<file path="src/rtl/frontend_inst_queue.sv">
// Dual-issue instruction queue between fetch and decode: a circular buffer of {pc, inst} entries.
// Define FRONTEND_INST_QUEUE_PERF_EN to build the empty/full performance counters.
module frontend_inst_queue #(
  parameter int unsigned DEPTH = 8
) (
  input  logic        clk,
  input  logic        rst,
  input  logic [1:0]  f_valid_i,
  input  logic [63:0] f_inst_i,
  input  logic [63:0] f_pc_i,
  output logic        f_ready_o,
  output logic [63:0] inst_o,
  output logic [63:0] pc_o,
  output logic [1:0]  inst_valid_o,
  input  logic [1:0]  issue_i,
  input  logic        flush_i,
  output logic [31:0] empty_cnt_o,
  output logic [31:0] full_cnt_o
);

  localparam int unsigned PtrW = $clog2(DEPTH);
  localparam int unsigned CntW = PtrW + 1;
  localparam logic [CntW-1:0] ReadyMax = CntW'(DEPTH - 2);
  localparam logic [CntW-1:0] CntTwo   = CntW'(2);

  logic [31:0]     inst_mem [DEPTH];
  logic [31:0]     pc_mem   [DEPTH];
  logic [PtrW-1:0] head_q, head_d, tail_q, tail_d;
  logic [CntW-1:0] count_q, count_d;
  logic [PtrW-1:0] head_p1, tail_p1;
  logic [1:0]      issue_eff;
  logic [1:0]      pop_n, push_n;
  logic            accept;
  logic [31:0]     wr_inst, wr_pc;

  assign head_p1 = head_q + PtrW'(1);
  assign tail_p1 = tail_q + PtrW'(1);

  // Ready depends only on registered count so fetch never sees a combinational path from issue.
  assign f_ready_o       = (count_q <= ReadyMax);
  assign inst_valid_o[0] = (count_q != '0);
  assign inst_valid_o[1] = (count_q >= CntTwo);

  assign inst_o = {inst_mem[head_p1], inst_mem[head_q]};
  assign pc_o   = {pc_mem[head_p1], pc_mem[head_q]};

  assign accept = f_ready_o && (f_valid_i != 2'b00);

  // In-order pop only: slot 1 alone cannot retire ahead of slot 0.
  assign issue_eff = issue_i & inst_valid_o;

  always_comb begin
    pop_n = 2'd0;
    if (issue_eff[0]) begin
      pop_n = issue_eff[1] ? 2'd2 : 2'd1;
    end
  end

  always_comb begin
    push_n = 2'd0;
    if (accept) begin
      push_n = (f_valid_i == 2'b11) ? 2'd2 : 2'd1;
    end
  end

  // Compaction: the first valid slot always lands at the tail.
  always_comb begin
    wr_inst = f_inst_i[31:0];
    wr_pc   = f_pc_i[31:0];
    if (!f_valid_i[0]) begin
      wr_inst = f_inst_i[63:32];
      wr_pc   = f_pc_i[63:32];
    end
  end

  always_comb begin
    head_d  = head_q + PtrW'(pop_n);
    tail_d  = tail_q + PtrW'(push_n);
    count_d = count_q - CntW'(pop_n) + CntW'(push_n);
    if (flush_i) begin
      head_d  = '0;
      tail_d  = '0;
      count_d = '0;
    end
  end

  always_ff @(posedge clk) begin
    if (rst) begin
      head_q  <= '0;
      tail_q  <= '0;
      count_q <= '0;
    end else begin
      head_q  <= head_d;
      tail_q  <= tail_d;
      count_q <= count_d;
    end
  end

  always_ff @(posedge clk) begin
    if (accept) begin
      inst_mem[tail_q] <= wr_inst;
      pc_mem[tail_q]   <= wr_pc;
      if (f_valid_i == 2'b11) begin
        inst_mem[tail_p1] <= f_inst_i[63:32];
        pc_mem[tail_p1]   <= f_pc_i[63:32];
      end
    end
  end

`ifdef FRONTEND_INST_QUEUE_PERF_EN
  logic [31:0] empty_cnt_q, full_cnt_q;

  always_ff @(posedge clk) begin
    if (rst) begin
      empty_cnt_q <= '0;
      full_cnt_q  <= '0;
    end else begin
      if ((count_q == '0) && (empty_cnt_q != 32'hFFFF_FFFF)) begin
        empty_cnt_q <= empty_cnt_q + 32'd1;
      end
      if ((f_valid_i != 2'b00) && !f_ready_o && (full_cnt_q != 32'hFFFF_FFFF)) begin
        full_cnt_q <= full_cnt_q + 32'd1;
      end
    end
  end

  assign empty_cnt_o = empty_cnt_q;
  assign full_cnt_o  = full_cnt_q;
`else
  assign empty_cnt_o = 32'd0;
  assign full_cnt_o  = 32'd0;
`endif

endmodule
</file>
<file path="config.mk">
export PLATFORM = ihp-sg13g2
export DESIGN_NAME = frontend_inst_queue
export DESIGN_NICKNAME = d
export VERILOG_FILES = /design/src/rtl/frontend_inst_queue.sv
export SDC_FILE = /design/constraint.sdc
export NUM_CORES = 1
export LEC_CHECK = 0
export BUFFER_PORTS_ARGS = -buffer_cell sg13g2_buf_2
export CORE_MARGIN = 18
export CORE_UTILIZATION = 50
export DETAILED_ROUTE_END_ITERATION = 12
export GPL_TIMING_DRIVEN = 0
export PLACE_DENSITY = 0.67
export SLEW_MARGIN = 20
export SYNTH_ARGS = -nofsm -noshare
export SYNTH_HDL_FRONTEND = slang
export SYNTH_SLANG_ARGS = --single-unit
</file>
<file path="constraint.sdc">
create_clock -name clk -period 3.2 [get_ports clk]
set_input_delay 0.48 -clock clk [delete_from_list [all_inputs] [get_ports clk]]
set_output_delay 0.48 -clock clk [all_outputs]
set_load 0.01 [all_outputs]
</file>
<file path="ihp-sg13g2_excerpts/config.mk">
# Some lines of ihp-sg13g2/config.mk
# The design's config.mk overrides what is set with ?=.
export DONT_USE_CELLS += \
sg13g2_lgcp_1 \
sg13g2_sighold \
sg13g2_slgcp_1 \
sg13g2_dfrbp_2
export IO_PLACER_V ?= Metal2
export IO_PLACER_H ?= Metal3
export CORE_MARGIN ?= 17.5
export PLACE_DENSITY ?= 0.65
export MIN_ROUTING_LAYER    ?= Metal2
export MAX_ROUTING_LAYER    ?= Metal5
</file>
<file path="ihp-sg13g2_excerpts/tech.lef">
# Some lines of ihp-sg13g2/lef/sg13g2_tech.lef
LAYER Metal2
  TYPE ROUTING ;
  DIRECTION VERTICAL ;
  PITCH 0.48 ;
  WIDTH 0.20 ;
END Metal2
LAYER Metal3
  TYPE ROUTING ;
  DIRECTION HORIZONTAL ;
  PITCH 0.42 ;
  WIDTH 0.20 ;
END Metal3
LAYER Metal4
  TYPE ROUTING ;
  DIRECTION VERTICAL ;
  PITCH 0.48 ;
  WIDTH 0.20 ;
END Metal4
LAYER Metal5
  TYPE ROUTING ;
  DIRECTION HORIZONTAL ;
  PITCH 0.42 ;
  WIDTH 0.20 ;
END Metal5
# Some lines of ihp-sg13g2/lef/sg13g2_stdcell.lef
SITE CoreSite
  CLASS CORE ;
  SIZE 0.48 BY 3.78 ;
END CoreSite
</file>
<file path="ihp-sg13g2_excerpts/setRC.tcl">
# Some lines of ihp-sg13g2/setRC.tcl
# kohm/um and pF/um, for estimates until the routed wires are extracted.
set_layer_rc -layer Metal2 -resistance 2.53519E-03 -capacitance 1.69121E-04
set_layer_rc -layer Metal3 -resistance 1.54329E-03 -capacitance 1.82832E-04
set_layer_rc -layer Metal4 -resistance 6.31424E-04 -capacitance 1.66454E-04
set_layer_rc -layer Metal5 -resistance 6.84051E-04 -capacitance 8.57431E-05
set_wire_rc -signal -resistance 2.07259E-03 -capacitance 1.73072E-04
set_wire_rc -clock -resistance 2.48603E-03 -capacitance 1.44812E-04
</file>
<file path="ihp-sg13g2_excerpts/cells.lib">
/* Excerpt of the cell library that the flow read, with its values unchanged. It holds, for a
   selection of cell families, the type with the most total area after synthesis of the first run.
   Some cells of the worst setup path after layout of the first run are included. Delay tables are
   given for some arcs of that path. Everything else is left out. */
/* ihp-sg13g2/lib/sg13g2_stdcell_typ_1p20V_25C.lib */
library (sg13g2_stdcell_typ_1p20V_25C) {
  delay_model : table_lookup;
  capacitive_load_unit (1,pf);
  leakage_power_unit : "1pW";
  time_unit : "1ns";
  voltage_unit : "1V";
  nom_temperature : 25;
  nom_voltage : 1.2;
  operating_conditions (sg13g2_stdcell_typ_1p20V_25C) {
    process : 1;
    temperature : 25;
    voltage : 1.2;
  }
  lu_table_template (TIMING_DELAY_7x7ds1) {
    variable_1 : input_net_transition;
    variable_2 : total_output_net_capacitance;
  }
  cell (sg13g2_a22oi_1) {
    area : 10.8486;
    cell_leakage_power : 138.865;
    pin (Y) {
      direction : "output";
      function : "!((A1*A2)+(B1*B2))";
    }
    pin (A1) {
      direction : "input";
      capacitance : 0.00310361;
    }
    pin (A2) {
      direction : "input";
      capacitance : 0.00309569;
    }
    pin (B1) {
      direction : "input";
      capacitance : 0.00303787;
    }
    pin (B2) {
      direction : "input";
      capacitance : 0.00301539;
    }
  }
  cell (sg13g2_buf_2) {
    area : 9.072;
    pin (X) {
      direction : "output";
      function : "A";
      timing () {
        related_pin : "A";
        timing_sense : positive_unate;
        timing_type : combinational;
        cell_rise (TIMING_DELAY_7x7ds1) {
          index_1 ("0.0186, 0.0966, 0.174, 0.3294, 0.6408, 1.263, 2.5074");
          index_2 ("0.001, 0.0468, 0.078, 0.1296, 0.216, 0.36, 0.6");
          values ( \
            "0.0560683, 0.126202, 0.169967, 0.241918, 0.362315, 0.562233, 0.895548", \
            "0.0935084, 0.164723, 0.20844, 0.280341, 0.400506, 0.601202, 0.934418", \
            "0.117733, 0.190429, 0.234213, 0.306203, 0.42641, 0.626761, 0.960431", \
            "0.152792, 0.229717, 0.272788, 0.344359, 0.46425, 0.664215, 0.997503", \
            "0.200937, 0.287749, 0.330368, 0.401223, 0.520785, 0.719891, 1.05289", \
            "0.26609, 0.368462, 0.411913, 0.48229, 0.601108, 0.800279, 1.13212", \
            "0.354724, 0.48041, 0.528316, 0.600564, 0.719995, 0.917843, 1.24889" \
          );
        }
      }
    }
    pin (A) {
      direction : "input";
      capacitance : 0.00261926;
    }
  }
  cell (sg13g2_dfrbpq_1) {
    area : 48.9888;
    cell_leakage_power : 510.516;
    pin (Q) {
      direction : "output";
      function : "IQ";
      timing () {
        related_pin : "CLK";
        timing_sense : non_unate;
        timing_type : rising_edge;
        cell_rise (TIMING_DELAY_7x7ds1) {
          index_1 ("0.0186, 0.0966, 0.174, 0.3294, 0.6408, 1.263, 2.5074");
          index_2 ("0.001, 0.0234, 0.039, 0.0648, 0.108, 0.18, 0.3");
          values ( \
            "0.156312, 0.221556, 0.264872, 0.336742, 0.456284, 0.655461, 0.98727", \
            "0.193883, 0.259702, 0.303134, 0.374646, 0.494267, 0.693571, 1.02603", \
            "0.219552, 0.28525, 0.328671, 0.400172, 0.519756, 0.718981, 1.05283", \
            "0.258003, 0.323679, 0.367198, 0.438686, 0.558207, 0.75734, 1.0894", \
            "0.313349, 0.378983, 0.422406, 0.494019, 0.613563, 0.812697, 1.14462", \
            "0.389671, 0.455303, 0.498808, 0.570266, 0.689911, 0.889149, 1.22102", \
            "0.492522, 0.55849, 0.601935, 0.673454, 0.793027, 0.992345, 1.32417" \
          );
        }
      }
    }
    pin (CLK) {
      direction : "input";
      capacitance : 0.00276968;
    }
    pin (D) {
      direction : "input";
      capacitance : 0.00141962;
    }
    pin (RESET_B) {
      direction : "input";
      capacitance : 0.00508666;
    }
    ff (IQ,IQN) {
      clear : "RESET_B'";
      clocked_on : "CLK";
      next_state : "D";
    }
  }
  cell (sg13g2_mux2_1) {
    area : 18.144;
    pin (X) {
      direction : "output";
      function : "(!S*A0)+(S*A1)";
      timing () {
        related_pin : "A0";
        timing_sense : positive_unate;
        timing_type : combinational;
        cell_rise (TIMING_DELAY_7x7ds1) {
          index_1 ("0.0186, 0.0966, 0.174, 0.3294, 0.6408, 1.263, 2.5074");
          index_2 ("0.001, 0.0234, 0.039, 0.0648, 0.108, 0.18, 0.3");
          values ( \
            "0.0777625, 0.147273, 0.190965, 0.26268, 0.382368, 0.581847, 0.913768", \
            "0.112718, 0.182556, 0.226343, 0.298075, 0.417865, 0.617136, 0.948978", \
            "0.136505, 0.207222, 0.25115, 0.32316, 0.442973, 0.642231, 0.974335", \
            "0.170835, 0.242963, 0.286643, 0.35909, 0.479003, 0.678387, 1.01013", \
            "0.218396, 0.296652, 0.339802, 0.411553, 0.53116, 0.730301, 1.06282", \
            "0.278558, 0.370748, 0.41202, 0.483438, 0.602774, 0.802315, 1.13396", \
            "0.350312, 0.463567, 0.511556, 0.583101, 0.703297, 0.902573, 1.23461" \
          );
        }
      }
    }
    pin (A0) {
      direction : "input";
      capacitance : 0.00278055;
    }
    pin (A1) {
      direction : "input";
      capacitance : 0.00288461;
    }
    pin (S) {
      direction : "input";
      capacitance : 0.00505031;
    }
  }
  cell (sg13g2_mux4_1) {
    area : 38.1024;
    cell_leakage_power : 464.975;
    pin (X) {
      direction : "output";
      function : "(A0*(!S0*!S1))+(A1*(S0*!S1))+(A2*(!S0*S1))+(A3*(S0*S1))";
    }
    pin (A0) {
      direction : "input";
      capacitance : 0.0027824;
    }
    pin (A1) {
      direction : "input";
      capacitance : 0.00275974;
    }
    pin (A2) {
      direction : "input";
      capacitance : 0.00278105;
    }
    pin (A3) {
      direction : "input";
      capacitance : 0.00284281;
    }
    pin (S0) {
      direction : "input";
      capacitance : 0.00824878;
    }
    pin (S1) {
      direction : "input";
      capacitance : 0.00501805;
    }
  }
  cell (sg13g2_nand2_1) {
    area : 7.2576;
    cell_leakage_power : 81.2456;
    pin (Y) {
      direction : "output";
      function : "!(A*B)";
    }
    pin (A) {
      direction : "input";
      capacitance : 0.00288593;
    }
    pin (B) {
      direction : "input";
      capacitance : 0.00297812;
    }
  }
}
</file>
### After elaboration in Yosys (flattened, before gate mapping)

Memories as Yosys holds them, arrays and structs flattened. A register that Yosys moved wholly into a read port is not among the register bits.
Index checks and enable logic that the tools add are counted.

* memory bits (writable): 512
* memories kept: 2
* output and inout port bits: 195
* input bits: 135
* bits in registers: 10

* equal/unequal tests: 1
* reduce and logical (&&, ||, !) cells: 4
* bitwise gates (word level): 1
* $lt $le $gt $ge: 2
* mux-type cells: 13
* add/subtract/negate cells: 6

Memory list
* inst_mem: depth 8, width 32, rd ports 2, clocked after memory_dff 1, write ports 2, line 26 `logic [31:0] inst_mem [DEPTH];`
* pc_mem: depth 8, width 32, rd ports 2, clocked after memory_dff 1, write ports 2, line 27 `logic [31:0] pc_mem [DEPTH];`

Operators by type and width (number)
* $mux W32: 2
* $mux W2: 4
* $add A3 B1 Y3 const B: 2
* $add A3 B2 Y3: 2
* $mux W3: 2
* $mux W1: 5
* $add A4 B2 Y4: 1
* $ge A4 B2 Y1 const B: 1
* $le A4 B3 Y1 const B: 1
* $reduce_bool A4 Y1: 1
* $sub A4 B2 Y4: 1
* $and A2 B2 Y2: 1
* $eq A2 B2 Y1 const B: 1
* $reduce_bool A2 Y1: 1
* $reduce_or A2 Y1: 1
* $logic_and A1 B1 Y1: 1

### Longest topological paths before layout

Gate-level depths: netlist of the first run.

* depth after elaboration: 6
* gate-level depth with buffers: 12
* mapped depth without buffers: 6

### Worst setup path after synthesis of the first run

OpenSTA, ideal clock, no wires.

* path type: reg2out
* start: register, netlist name head_q[1]
* end: output port inst_o[15]
* cell stages (with the launch flop): 6
* data arrival time: 1.168 ns
* slack: 1.552 ns
* path buffers: 3
* cells stage by stage: dfrbpq_1 -> buf_1 -> buf_1 -> buf_1 -> mux4_1 -> mux2_1

RTL lines
* to (decl): line 12 `output logic [63:0] inst_o,`

### Worst setup path in the final report of the first run

* start: register head_q[0]
* end: output port inst_o[32]

* cells in the longest elaborated chain, start to end: 2

RTL lines
* from (decl): line 28 `logic [PtrW-1:0] head_q, head_d, tail_q, tail_d;`
* from (signal assigned): line 89 `head_q <= '0;`
* from (signal assigned): line 93 `head_q <= head_d;`
* $add A3 B1 Y3: line 36 `assign head_p1 = head_q + PtrW'(1);`
* $mem_v2 Z8 W32

Every way passes these cells.

### Use of the excerpt's cells after synthesis of the first run

Instances and area
* dfrbpq_1: number 522, area of all instances 25572.2 µm²
* mux4_1: number 251, area of all instances 9563.7 µm²
* nand2_1: number 911, area of all instances 6611.7 µm²
* a22oi_1: number 399, area of all instances 4328.6 µm²
* mux2_1: number 185, area of all instances 3356.6 µm²
* buf_2: number 161, area of all instances 1460.6 µm²
* other types (28): number 806, area of all instances 7299.3 µm²
* all cells: number 3235, area of all instances 58192.7 µm²

### Cell delays on the worst setup path of the routed design of the first run

Extracted parasitics: loads include the wires, and delays are computed at the effective capacitance, not at the whole load.

* path type: reg2out
* clock arrival at the launching flip-flop: 0.3382 ns

Arc by arc
* dfrbpq_1: pins CLK to Q, edges rise to rise, input wire delay 0.0000 ns, input transition 0.0261 ns, load 0.0046 pF, arc delay 0.1705 ns
* buf_1: pins A to X, edges rise to rise, input wire delay 0.0001 ns, input transition 0.0301 ns, load 0.0416 pF, arc delay 0.1706 ns
* buf_1: pins A to X, edges rise to rise, input wire delay 0.0003 ns, input transition 0.1744 ns, load 0.0233 pF, arc delay 0.1703 ns
* buf_1: pins A to X, edges rise to rise, input wire delay 0.0001 ns, input transition 0.1020 ns, load 0.0910 pF, arc delay 0.3377 ns
* buf_1: pins A to X, edges rise to rise, input wire delay 0.0027 ns, input transition 0.3728 ns, load 0.0504 pF, arc delay 0.2831 ns
* buf_1: pins A to X, edges rise to rise, input wire delay 0.0002 ns, input transition 0.2110 ns, load 0.1438 pF, arc delay 0.5092 ns
* a21oi_1: pins A1 to Y, edges rise to fall, input wire delay 0.0073 ns, input transition 0.5860 ns, load 0.0044 pF, arc delay 0.1723 ns
* o21ai_1: pins A2 to Y, edges fall to rise, input wire delay 0.0000 ns, input transition 0.1278 ns, load 0.0090 pF, arc delay 0.1569 ns
* mux2_1: pins A0 to X, edges rise to rise, input wire delay 0.0001 ns, input transition 0.1318 ns, load 0.0304 pF, arc delay 0.2130 ns
* buf_2: pins A to X, edges rise to rise, input wire delay 0.0011 ns, input transition 0.1339 ns, load 0.0133 pF, arc delay 0.1244 ns

* data arrival time: 2.6582 ns
* required time: 2.7200 ns
* slack: 0.0618 ns

==> flow_metrics.py, run 1 <==
metrics = {
    "logic_synthesis": {
        "synthDominantCellAreaShare_pct": 43.9,
        "yosysWarningCount": 1,
        "yosysSeqAreaShare_pct": 43.9,
        "ys_ff_latch": 522,
        "syn_inst": 3235,
        "avgSynthCellArea_um2": 18.0,
        "yosys.area.top_type": "dfrbpq_1",
        "synth_top_flop_cell": "dfrbpq_1",
        "synth.area.top_cells": "dfrbpq_1, mux4_1, nand2_1, a22oi_1, mux2_1",
        "netlist_area_um2": 58200,
        "ys_types": 34,
    },
    "cts": {
        "cts.clk_slew.worst_paths_ns": 0.03,
        "hold_buffers": 0,
        "root_buffer": "buf_16",
        "htreeDepth": 4,
        "clk_latency_ns": 0.36,
        "clockBufferDepth": 3,
        "cts_inserted_buffers": 83,
        "cts_tree": "done",
        "clock-sinks": 522,
    },
    "grt": {
        "grt_pass1_wl_um": 261000,
        "overflow": 0,
        "antenna_found_initial": 0,
        "track_usage_pct": 16.8,
        "grt_max_degree": 17,
        "grt_pass1_vias": 29000,
    },
    "worst_setup_path": {
        "arrival_ns": 2.66,
        "r2r_cells": 16,
        "cpPeakStageDelay_ns": 0.51,
        "critPathRequiredTime_ns": 2.72,
        "start_kind": "flop",
        "cpMostUsedCell": "buf_1",
        "endpoint_kind": "output port",
        "worstPathMaxFanout": 8,
        "path_cells": "buf_1 -> buf_1 -> buf_1 -> buf_1 -> buf_1 -> a21oi_1 -> o21ai_1 -> mux2_1 -> buf_2",
        "crit_type": "reg2out",
        "cp_slowest_cell": "buf_1",
    },
    "floorplan": {
        "die_area_um2": 142000,
        "pin_count": 330,
        "initial_core_util_pct": 50.2,
        "die_h_um": 377,
        "die_w_um": 377,
        "tap_cells": 0,
        "core_um2": 116000,
        "row_count": 90,
    },
    "final_layout": {
        "fillers": 5974,
        "register_area_um2": 25600,
        "antenna_cells_inserted": 0,
        "instances_no_fill": 4440,
        "drive_gt1_share_pct": 11.7,
        "area_delta_synth_final_pct": 22.1,
        "fin_nets": 4562,
        "multi_input_area_um2": 28400,
    },
    "placement": {
        "hpwl_um": 147000,
        "portBuffers": 201,
        "place_inst": 4342,
        "gp_congestion": 0.510,
    },
    "outcome": {
        "status": "complete, but fails checks",
        "failed_checks": "fanout limit",
    },
    "job": {
        "drv_cap": 0,
    },
    "drt": {
        "dr.pass1.iters": 5,
        "postRouteAntennaNets": 0,
        "vias": 30500,
        "wire_per_inst_um": 42.9,
        "drc": 0,
        "wl_um": 190000,
        "dr.first_iter.drc_count": 3024,
        "routed_via_density": 6.86,
    },
    "sta": {
        "slew_headroom_pct": 70.1,
        "rsz0062_at_grt": "no",
        "fin_crit_sh_pct": 98.1,
        "setup_viol": 0,
        "final-max-slew-violation-count": 0,
        "fin_crit_ns": 3.14,
        "drv_fanout": 1,
        "setup_tns_ns": 0,
        "tightest_slew_ns": 0.751,
        "fin_skew_ns": 0.0196,
        "max_freq_ghz": 0.319,
        "final_hold_viol_count": 0,
    },
    "pwr": {
        "max-vdd-ir-drop_mv": 8.26,
        "p_leak_nw": 3230,
        "cellPowerDensity_nw_per_um2": 299,
    },
    "min_path": {
        "whs_path_depth": 2,
        "min-delay-path-class": "reg2reg",
    },
}
-- metrics by stage --
stage / area [um^2] / total power, W / setup slack (ns) / hold WS (ns) / utilization (%)
4_1_cts: 71100 / 0.0211 / 0.00144 / 0.274 / 61.3
2_1_floorplan: 62400 / 0.0132 / 1.55 / 0.270 / -
5_1_grt: 71100 / 0.0217 / 0.0222 / 0.280 / 61.3
3_3_place_gp: 64300 / 0.0143 / 0.692 / 0.281 / 55.4
6_report: 71100 / 0.0212 / 0.0618 / 0.294 / 61.3
3_5_place_dp: 66600 / 0.0145 / 0.354 / 0.286 / 57.4
-- final timing paths --
kind             startpoint             end  slack (ns)
min          inst_mem[1][4]  inst_mem[1][4]        0.29
max               head_q[0]      inst_o[32]        0.06
min reg2reg  inst_mem[1][4]  inst_mem[1][4]        0.29
max reg2reg      count_q[1]   pc_mem[1][30]        0.59
-- layout by cell type, fill, tap and decap left out, drive strengths merged, types with 15 or more instances in the layout --
cell	n
mux2	185
tiehi	522
nor2	38
nor2b	72
mux4	251
a21oi	86
buf	1099
o21ai	160
dfrbpq	522
nand2b	43
nand2	911
a22oi	399
tielo	64
inv	15
-- synth_stat cells (6+ instances only) --
| cell | number |
|---|---|
| o21ai_1 | 160 |
| inv_1 | 15 |
| nand3_1 | 6 |
| nor3_2 | 10 |
| a21o_1 | 8 |
| buf_2 | 161 |
| and2_1 | 6 |
| nand2_1 | 911 |
| mux4_1 | 251 |
| nor2b_1 | 72 |
| buf_4 | 37 |
| buf_1 | 272 |
| dfrbpq_1 | 522 |
| a21oi_1 | 86 |
| nand2b_1 | 42 |
| nor2_1 | 38 |
| buf_8 | 8 |
| a22oi_1 | 399 |
| a221oi_1 | 9 |
| xnor2_1 | 11 |
| mux2_1 | 185 |
-- state kept, by name (all words and copies together), names as in the netlist --
| name | cells |
|---|---|
| count_q | 4 |
| pc_mem | 256 |
| head_q | 3 |
| tail_q | 3 |
| inst_mem | 256 |
-- power by group --
group | internal (W) | switching [W] | total (W)
registers | 0.0105 | 0.000620 | 0.0111
clock network | 0.00444 | 0.00226 | 0.00670
logic | 0.00168 | 0.00174 | 0.00341
-- per-layer routing --
layer	track usage [%]	share of wire, %	routed length, um	up-vias
Metal5	0.203	0.53	1010	-
Metal4	2.41	10	19000	67
Metal3	27.0	45	84700	1758
Metal2	39.2	45	85500	14700
Metal1	-	-	-	14000
-- repair_timing --
| item | CTS | global route |
|---|---|---|
| endpoints found under the setup margin | 0 | 16 |
| setup buffers | 0 | 0 |
| gates resized for setup | 0 | 1 |
-- critical path, delay by kind of cell (launching register included) --
kind                   cells  cell delay [ns]
muxes                      1             0.21
AOI/OAI and AO/OA          2             0.33
DFF                        1             0.17
buffers and inverters      6             1.59
-- logic make-up after synthesis --
| family | synth area share [%] |
|---|---|
| buffers and inverters | 7.29 |
| muxes | 22.2 |
| other | 0.0249 |
| xor gates and xnor gates | 0.324 |
| AOI/OAI and AO/OA | 11.7 |
| DFF | 43.9 |
| and+or+nand+nor | 14.5 |
-- layout make-up --
class | instances | area share [%]
Clock buffer | 98 | 6.26
Buffer | 478 | 5.86
Sequential cell | 522 | 36.0
Inverter | 15 | 0.115
Multi-Input combinational cell | 2218 | 39.9
Tie cell | 586 | 5.99
Timing Repair Buffer | 523 | 5.86
Power figures use the tool's default switching activity.
==> run 2, diff against run 1 <==
Settings changed: PLACE_DENSITY 0.67 to 0.75.
==> run 2 against run 1 <==
Effect of this change:
- the flow still finishes with violations (fanout limit)
- first-iteration DRC count increased by 1.5%
- setup slack improved by 0.042 ns
- sequential cell count unchanged
- die area unchanged
- wire length decreased by 0.99%
- via count increased by 1.7%
- largest cell class unchanged
- highest routed layer unchanged
==> flow_metrics.py, run 2 (synthesized netlist as in run 1, its figures left out) <==
metrics = {
    "worst_setup_path": {
        "rr_startpoint": "count_q[1]",
        "cp_top_family": "buffers and inverters",
        "r2r_cells": 16,
        "path_cells": "inv_1 -> buf_1 -> buf_1 -> buf_1 -> buf_2 -> buf_1 -> buf_1 -> mux2_1 -> buf_2",
        "path_depth": 9,
        "crit_type": "reg2out",
        "start_kind": "flop",
        "endpoint_kind": "output port",
        "cp-startpoint": "head_q[2]",
        "cpPeakStageDelay_ns": 0.35,
        "critPathRequiredTime_ns": 2.72,
        "arrival_ns": 2.62,
        "cp_slowest_cell": "buf_1",
        "worstPathMaxFanout": 8,
        "cp_num_buf_inv": 8,
        "cpMostUsedCell": "buf_1",
    },
    "drt": {
        "wl_um": 188000,
        "dr.pass1.iters": 5,
        "wl_metal4_um": 22000,
        "postRouteAntennaNets": 0,
        "dr_wl_metal3_um": 83500,
        "routed_via_density": 6.97,
        "dr.first_iter.drc_count": 3070,
        "vias": 31000,
        "wire_per_inst_um": 42.4,
        "drc": 0,
        "drt-metal2-wl_um": 81900,
    },
    "job": {
        "drv_cap": 0,
    },
    "sta": {
        "setup_viol": 0,
        "fin_crit_sh_pct": 96.8,
        "rsz0062_at_grt": "no",
        "drv_fanout": 1,
        "setup_tns_ns": 0,
        "max_freq_ghz": 0.323,
        "hold_ws_ns": 0.295,
        "final_hold_viol_count": 0,
        "final-max-slew-violation-count": 0,
        "slew_headroom_pct": 71.5,
        "tightest_slew_ns": 0.714,
        "fin_skew_ns": 0.00693,
        "setup_ws_ns": 0.104,
        "fin_crit_ns": 3.10,
    },
    "floorplan": {
        "row_count": 90,
        "initial_core_util_pct": 50.2,
        "core_um2": 116000,
        "pin_count": 330,
        "die_w_um": 377,
        "die_h_um": 377,
        "die_area_um2": 142000,
        "tap_cells": 0,
    },
    "cts": {
        "clock-sinks": 522,
        "htreeDepth": 4,
        "clk_latency_ns": 0.34,
        "post_cts_resize_count": 1,
        "hold_buffers": 0,
        "cts_inserted_buffers": 83,
        "postCtsSetupBuffers": 0,
        "cts.clk_slew.worst_paths_ns": 0.03,
        "root_buffer": "buf_16",
        "clockBufferDepth": 3,
        "cts_tree": "done",
    },
    "pwr": {
        "pwr-share-comb_pct": 16.2,
        "seq_power_share_pct": 52.4,
        "pwr-share-clk_pct": 31.4,
        "switchingPower_w": 0.00462,
        "p_leak_nw": 3270,
        "cellPowerDensity_nw_per_um2": 299,
        "max-vdd-ir-drop_mv": 12.6,
        "power.internal_w": 0.0166,
        "switching_share_pct": 21.8,
    },
    "min_path": {
        "whs_path_depth": 2,
        "holdCritStartpoint": "inst_mem[1][21]",
        "min-delay-path-class": "reg2reg",
    },
    "final_layout": {
        "largestRegisters": "inst_mem (256), pc_mem (256), count_q (4)",
        "stdcell_area_um2": 71100,
        "layout_common_cells": "nand2_1, buf_1, dfrbpq_1, tiehi, a22oi_1",
        "fin_nets": 4562,
        "drive_gt1_share_pct": 11.7,
        "fillers": 5809,
        "antenna_cells_inserted": 0,
        "layout_commonest_cell": "nand2_1",
        "area_delta_synth_final_pct": 22.1,
    },
    "placement": {
        "placed_cell_area_um2": 66600,
        "dp_slack_ns": 0.366,
        "portBuffers": 201,
        "gp_congestion": 0.518,
        "hpwl_um": 146000,
    },
    "grt": {
        "antenna_found_initial": 0,
        "track_usage_pct": 16.7,
        "grt_max_degree": 17,
        "grt_pass1_vias": 29500,
        "overflow": 0,
        "grt_pass1_wl_um": 261000,
    },
    "outcome": {
        "status": "complete, but fails checks",
        "failed_checks": "fanout limit",
    },
}
run 2: path summary, 6_finish.rpt:
path | end | slack, ns
setup / recovery | pc_o[20] | 0.10
hold / removal | inst_mem[1][21] | 0.30
hold reg to reg | inst_mem[1][21] | 0.30
setup reg to reg | pc_mem[1][16] | 0.63
run 2: area by class of cell:
| cell class | instances | area (um^2) | area share [%] |
|---|---|---|---|
| inverters | 15 | 81.6 | 0.115 |
| clock buffers | 98 | 4450 | 6.26 |
| repair buffers | 523 | 4160 | 5.86 |
| tie cells | 586 | 4250 | 5.99 |
| multi-input cells | 2218 | 28400 | 39.9 |
| flip-flops and latches | 522 | 25600 | 36.0 |
| plain buffers | 478 | 4160 | 5.86 |
run 2: per-stage QoR:
stage	utilization, %	cells	total power, W
6_report	61.3	4440	0.0212
5_1_grt	61.3	4440	0.0217
4_1_cts	61.3	4440	0.0210
3_5_place_dp	57.4	4342	0.0145
3_3_place_gp	55.4	4020	0.0143
2_1_floorplan	-	3819	0.0132
run 2: power groups by stage:
stage	combinational, W	sequential, W	clock, W
global route	0.00369	0.0112	0.00683
global placement	0.00318	0.0111	0
floorplan	0.00225	0.0109	0
finish	0.00344	0.0111	0.00667
CTS	0.00338	0.0111	0.00658
detailed placement	0.00335	0.0112	0
run 2: worst reg2reg max path, delay by kind of cell (launching register included):
kind            cells  stage delay (ns)
buf+inv            10             1.65
simple gates        5             0.56
flops               1             0.17
compound gates      1             0.06
run 2: per-layer routing:
metal	vias to the layer above	GRT usage [%]	part of all wire (%)
Metal5	-	0.0787	0.55
Metal4	104	2.60	12
Metal3	2177	26.6	44
Metal2	14700	38.8	43
Metal1	14000	-	-
==> run 3, diff against run 2 <==
Settings changed: CTS_BUF_LIST set to sg13g2_buf_8.
==> run 3 against run 2 <==
Effect of this change:
- the flow still finishes with violations (fanout limit)
- wire length shrank 0.93%
- clock skew increased by 0.0052 ns
- register-to-register slack got worse by 0.03 ns
- sequential share of layout area is 1.1 points higher
- final area is 3.0% lower
- critical endpoint is now inst_o[32]
==> flow_metrics.py, run 3 (synthesized netlist as in run 1, its figures left out) <==
metrics = {
    "drt": {
        "drt-metal2-wl_um": 81500,
        "wire_per_inst_um": 42.0,
        "postRouteAntennaNets": 0,
        "dr.pass1.iters": 5,
        "wl_um": 187000,
        "wl_metal4_um": 21300,
        "routed_via_density": 6.93,
        "vias": 30800,
        "dr.first_iter.drc_count": 2878,
        "dr_wl_metal3_um": 82800,
        "drc": 0,
    },
    "worst_setup_path": {
        "r2r-end": "pc_mem[1][29]",
        "endpoint": "inst_o[32]",
        "crit_type": "reg2out",
        "start_kind": "flop",
        "reg2reg_slack_ns": 0.60,
        "arrival_ns": 2.68,
        "critPathRequiredTime_ns": 2.72,
        "worstPathMaxFanout": 8,
        "cp-startpoint": "head_q[0]",
        "rr_startpoint": "count_q[1]",
        "endpoint_kind": "output port",
        "r2r_cells": 16,
    },
    "sta": {
        "slew_headroom_pct": 71.0,
        "max_freq_ghz": 0.316,
        "fin_skew_ns": 0.0121,
        "setup_viol": 0,
        "setup_tns_ns": 0,
        "final-max-slew-violation-count": 0,
        "drv_fanout": 1,
        "tightest_slew_ns": 0.728,
        "fin_crit_sh_pct": 98.8,
        "rsz0062_at_grt": "no",
        "final_hold_viol_count": 0,
        "fin_crit_ns": 3.16,
    },
    "outcome": {
        "status": "complete, but fails checks",
        "failed_checks": "fanout limit",
    },
    "final_layout": {
        "largestRegisters": "inst_mem (256), pc_mem (256), count_q (4)",
        "area_delta_synth_final_pct": 18.4,
        "drive_gt1_share_pct": 11.8,
        "layout_commonest_cell": "nand2_1",
        "layout_common_cells": "nand2_1, buf_1, dfrbpq_1, tiehi, a22oi_1",
        "fillers": 6043,
        "antenna_cells_inserted": 0,
        "register_area_um2": 25600,
        "multi_input_area_um2": 28400,
        "fin_nets": 4562,
    },
    "grt": {
        "track_usage_pct": 16.5,
        "grt_pass1_vias": 29300,
        "antenna_found_initial": 0,
        "overflow": 0,
        "grt_pass1_wl_um": 259000,
        "grt_max_degree": 17,
    },
    "cts": {
        "clockBufferDepth": 3,
        "clk_latency_ns": 0.40,
        "cts_tree": "done",
        "hold_buffers": 0,
        "clock-sinks": 522,
        "cts.clk_slew.worst_paths_ns": 0.04,
        "cts_inserted_buffers": 83,
        "root_buffer": "buf_8",
        "postCtsSetupBuffers": 0,
        "htreeDepth": 4,
    },
    "pwr": {
        "cellPowerDensity_nw_per_um2": 270,
        "max-vdd-ir-drop_mv": 13.3,
        "power.total_w": 0.0186,
        "p_leak_nw": 3320,
    },
    "floorplan": {
        "die_w_um": 377,
        "die_area_um2": 142000,
        "tap_cells": 0,
        "pin_count": 330,
        "row_count": 90,
        "die_h_um": 377,
        "initial_core_util_pct": 50.2,
        "core_um2": 116000,
    },
    "placement": {
        "hpwl_um": 146000,
        "portBuffers": 201,
        "gp_congestion": 0.518,
    },
    "job": {
        "drv_cap": 0,
    },
    "min_path": {
        "min-delay-path-class": "in2reg",
    },
}
==> run 3: cell count changes in the layout (fill, tap and decap cells not counted), sizes merged <==
cell	previous run	this run
buf	1099	1098
inv	15	17
==> run 3: repair_timing <==
action,4_1_cts,5_1_grt
endpoints found under the setup margin,12,13
endpoints found under the hold margin,0,0
resized for setup,1,4
pin swaps,0,0
==> run 3: critical path, cell delays in order, from the launching register on <==
cell and delay [ns]:
dfrbpq_1 0.17, buf_1 0.16, buf_1 0.16, buf_1 0.31
buf_1 0.34, buf_1 0.46, a21oi_1 0.17, o21ai_1 0.18
mux2_1 0.21, buf_2 0.12
==> run 3: stage by stage <==
stage / cell area (um^2) / util (%) / instances / setup slack, ns / hold slack (ns)
after floorplan: 62400 / - / 3819 / 1.55 / 0.270
after global placement: 64300 / 55.4 / 4020 / 0.705 / 0.281
after detailed placement: 66600 / 57.4 / 4342 / 0.366 / 0.287
after CTS: 68900 / 59.4 / 4441 / 0.0524 / 0.252
after global routing: 68900 / 59.4 / 4441 / 0.000409 / 0.238
final: 68900 / 59.4 / 4441 / 0.0370 / 0.287
==> run 3: cell type report <==
type	count	area share (%)
tie cells	586	6.17
inverters	15	0.118
plain buffers	478	6.04
repair buffers	523	6.05
flip-flops and latches	522	37.1
clock buffers	97	3.32
multi-input cells	2218	41.2
clock inverters	2	0.0263
==> run 3: worst min-delay path by stage <==
stage,startpoint,end,cells past startpoint
global route,f_inst_i[43],inst_mem[7][11],3
floorplan,inst_mem[1][11],inst_mem[1][11],2
finish,f_inst_i[52],inst_mem[7][20],3
CTS,f_inst_i[52],inst_mem[7][20],3
global placement,inst_mem[1][1],inst_mem[1][1],2
detailed placement,inst_mem[1][8],inst_mem[1][8],2
==> run 3: metal layers <==
layer,up-vias,part of all wire (%),track usage [%]
Metal5,-,0.58,0.0405
Metal3,2153,44,26.6
Metal2,14500,44,38.5
Metal1,14000,-,-
Metal4,111,11,2.39
==> run 3: power by group <==
part / internal, W / switching (W)
clock: 0.00223 / 0.00185
sequential: 0.0105 / 0.000623
combinational: 0.00168 / 0.00175
total: 0.0144 / 0.00422
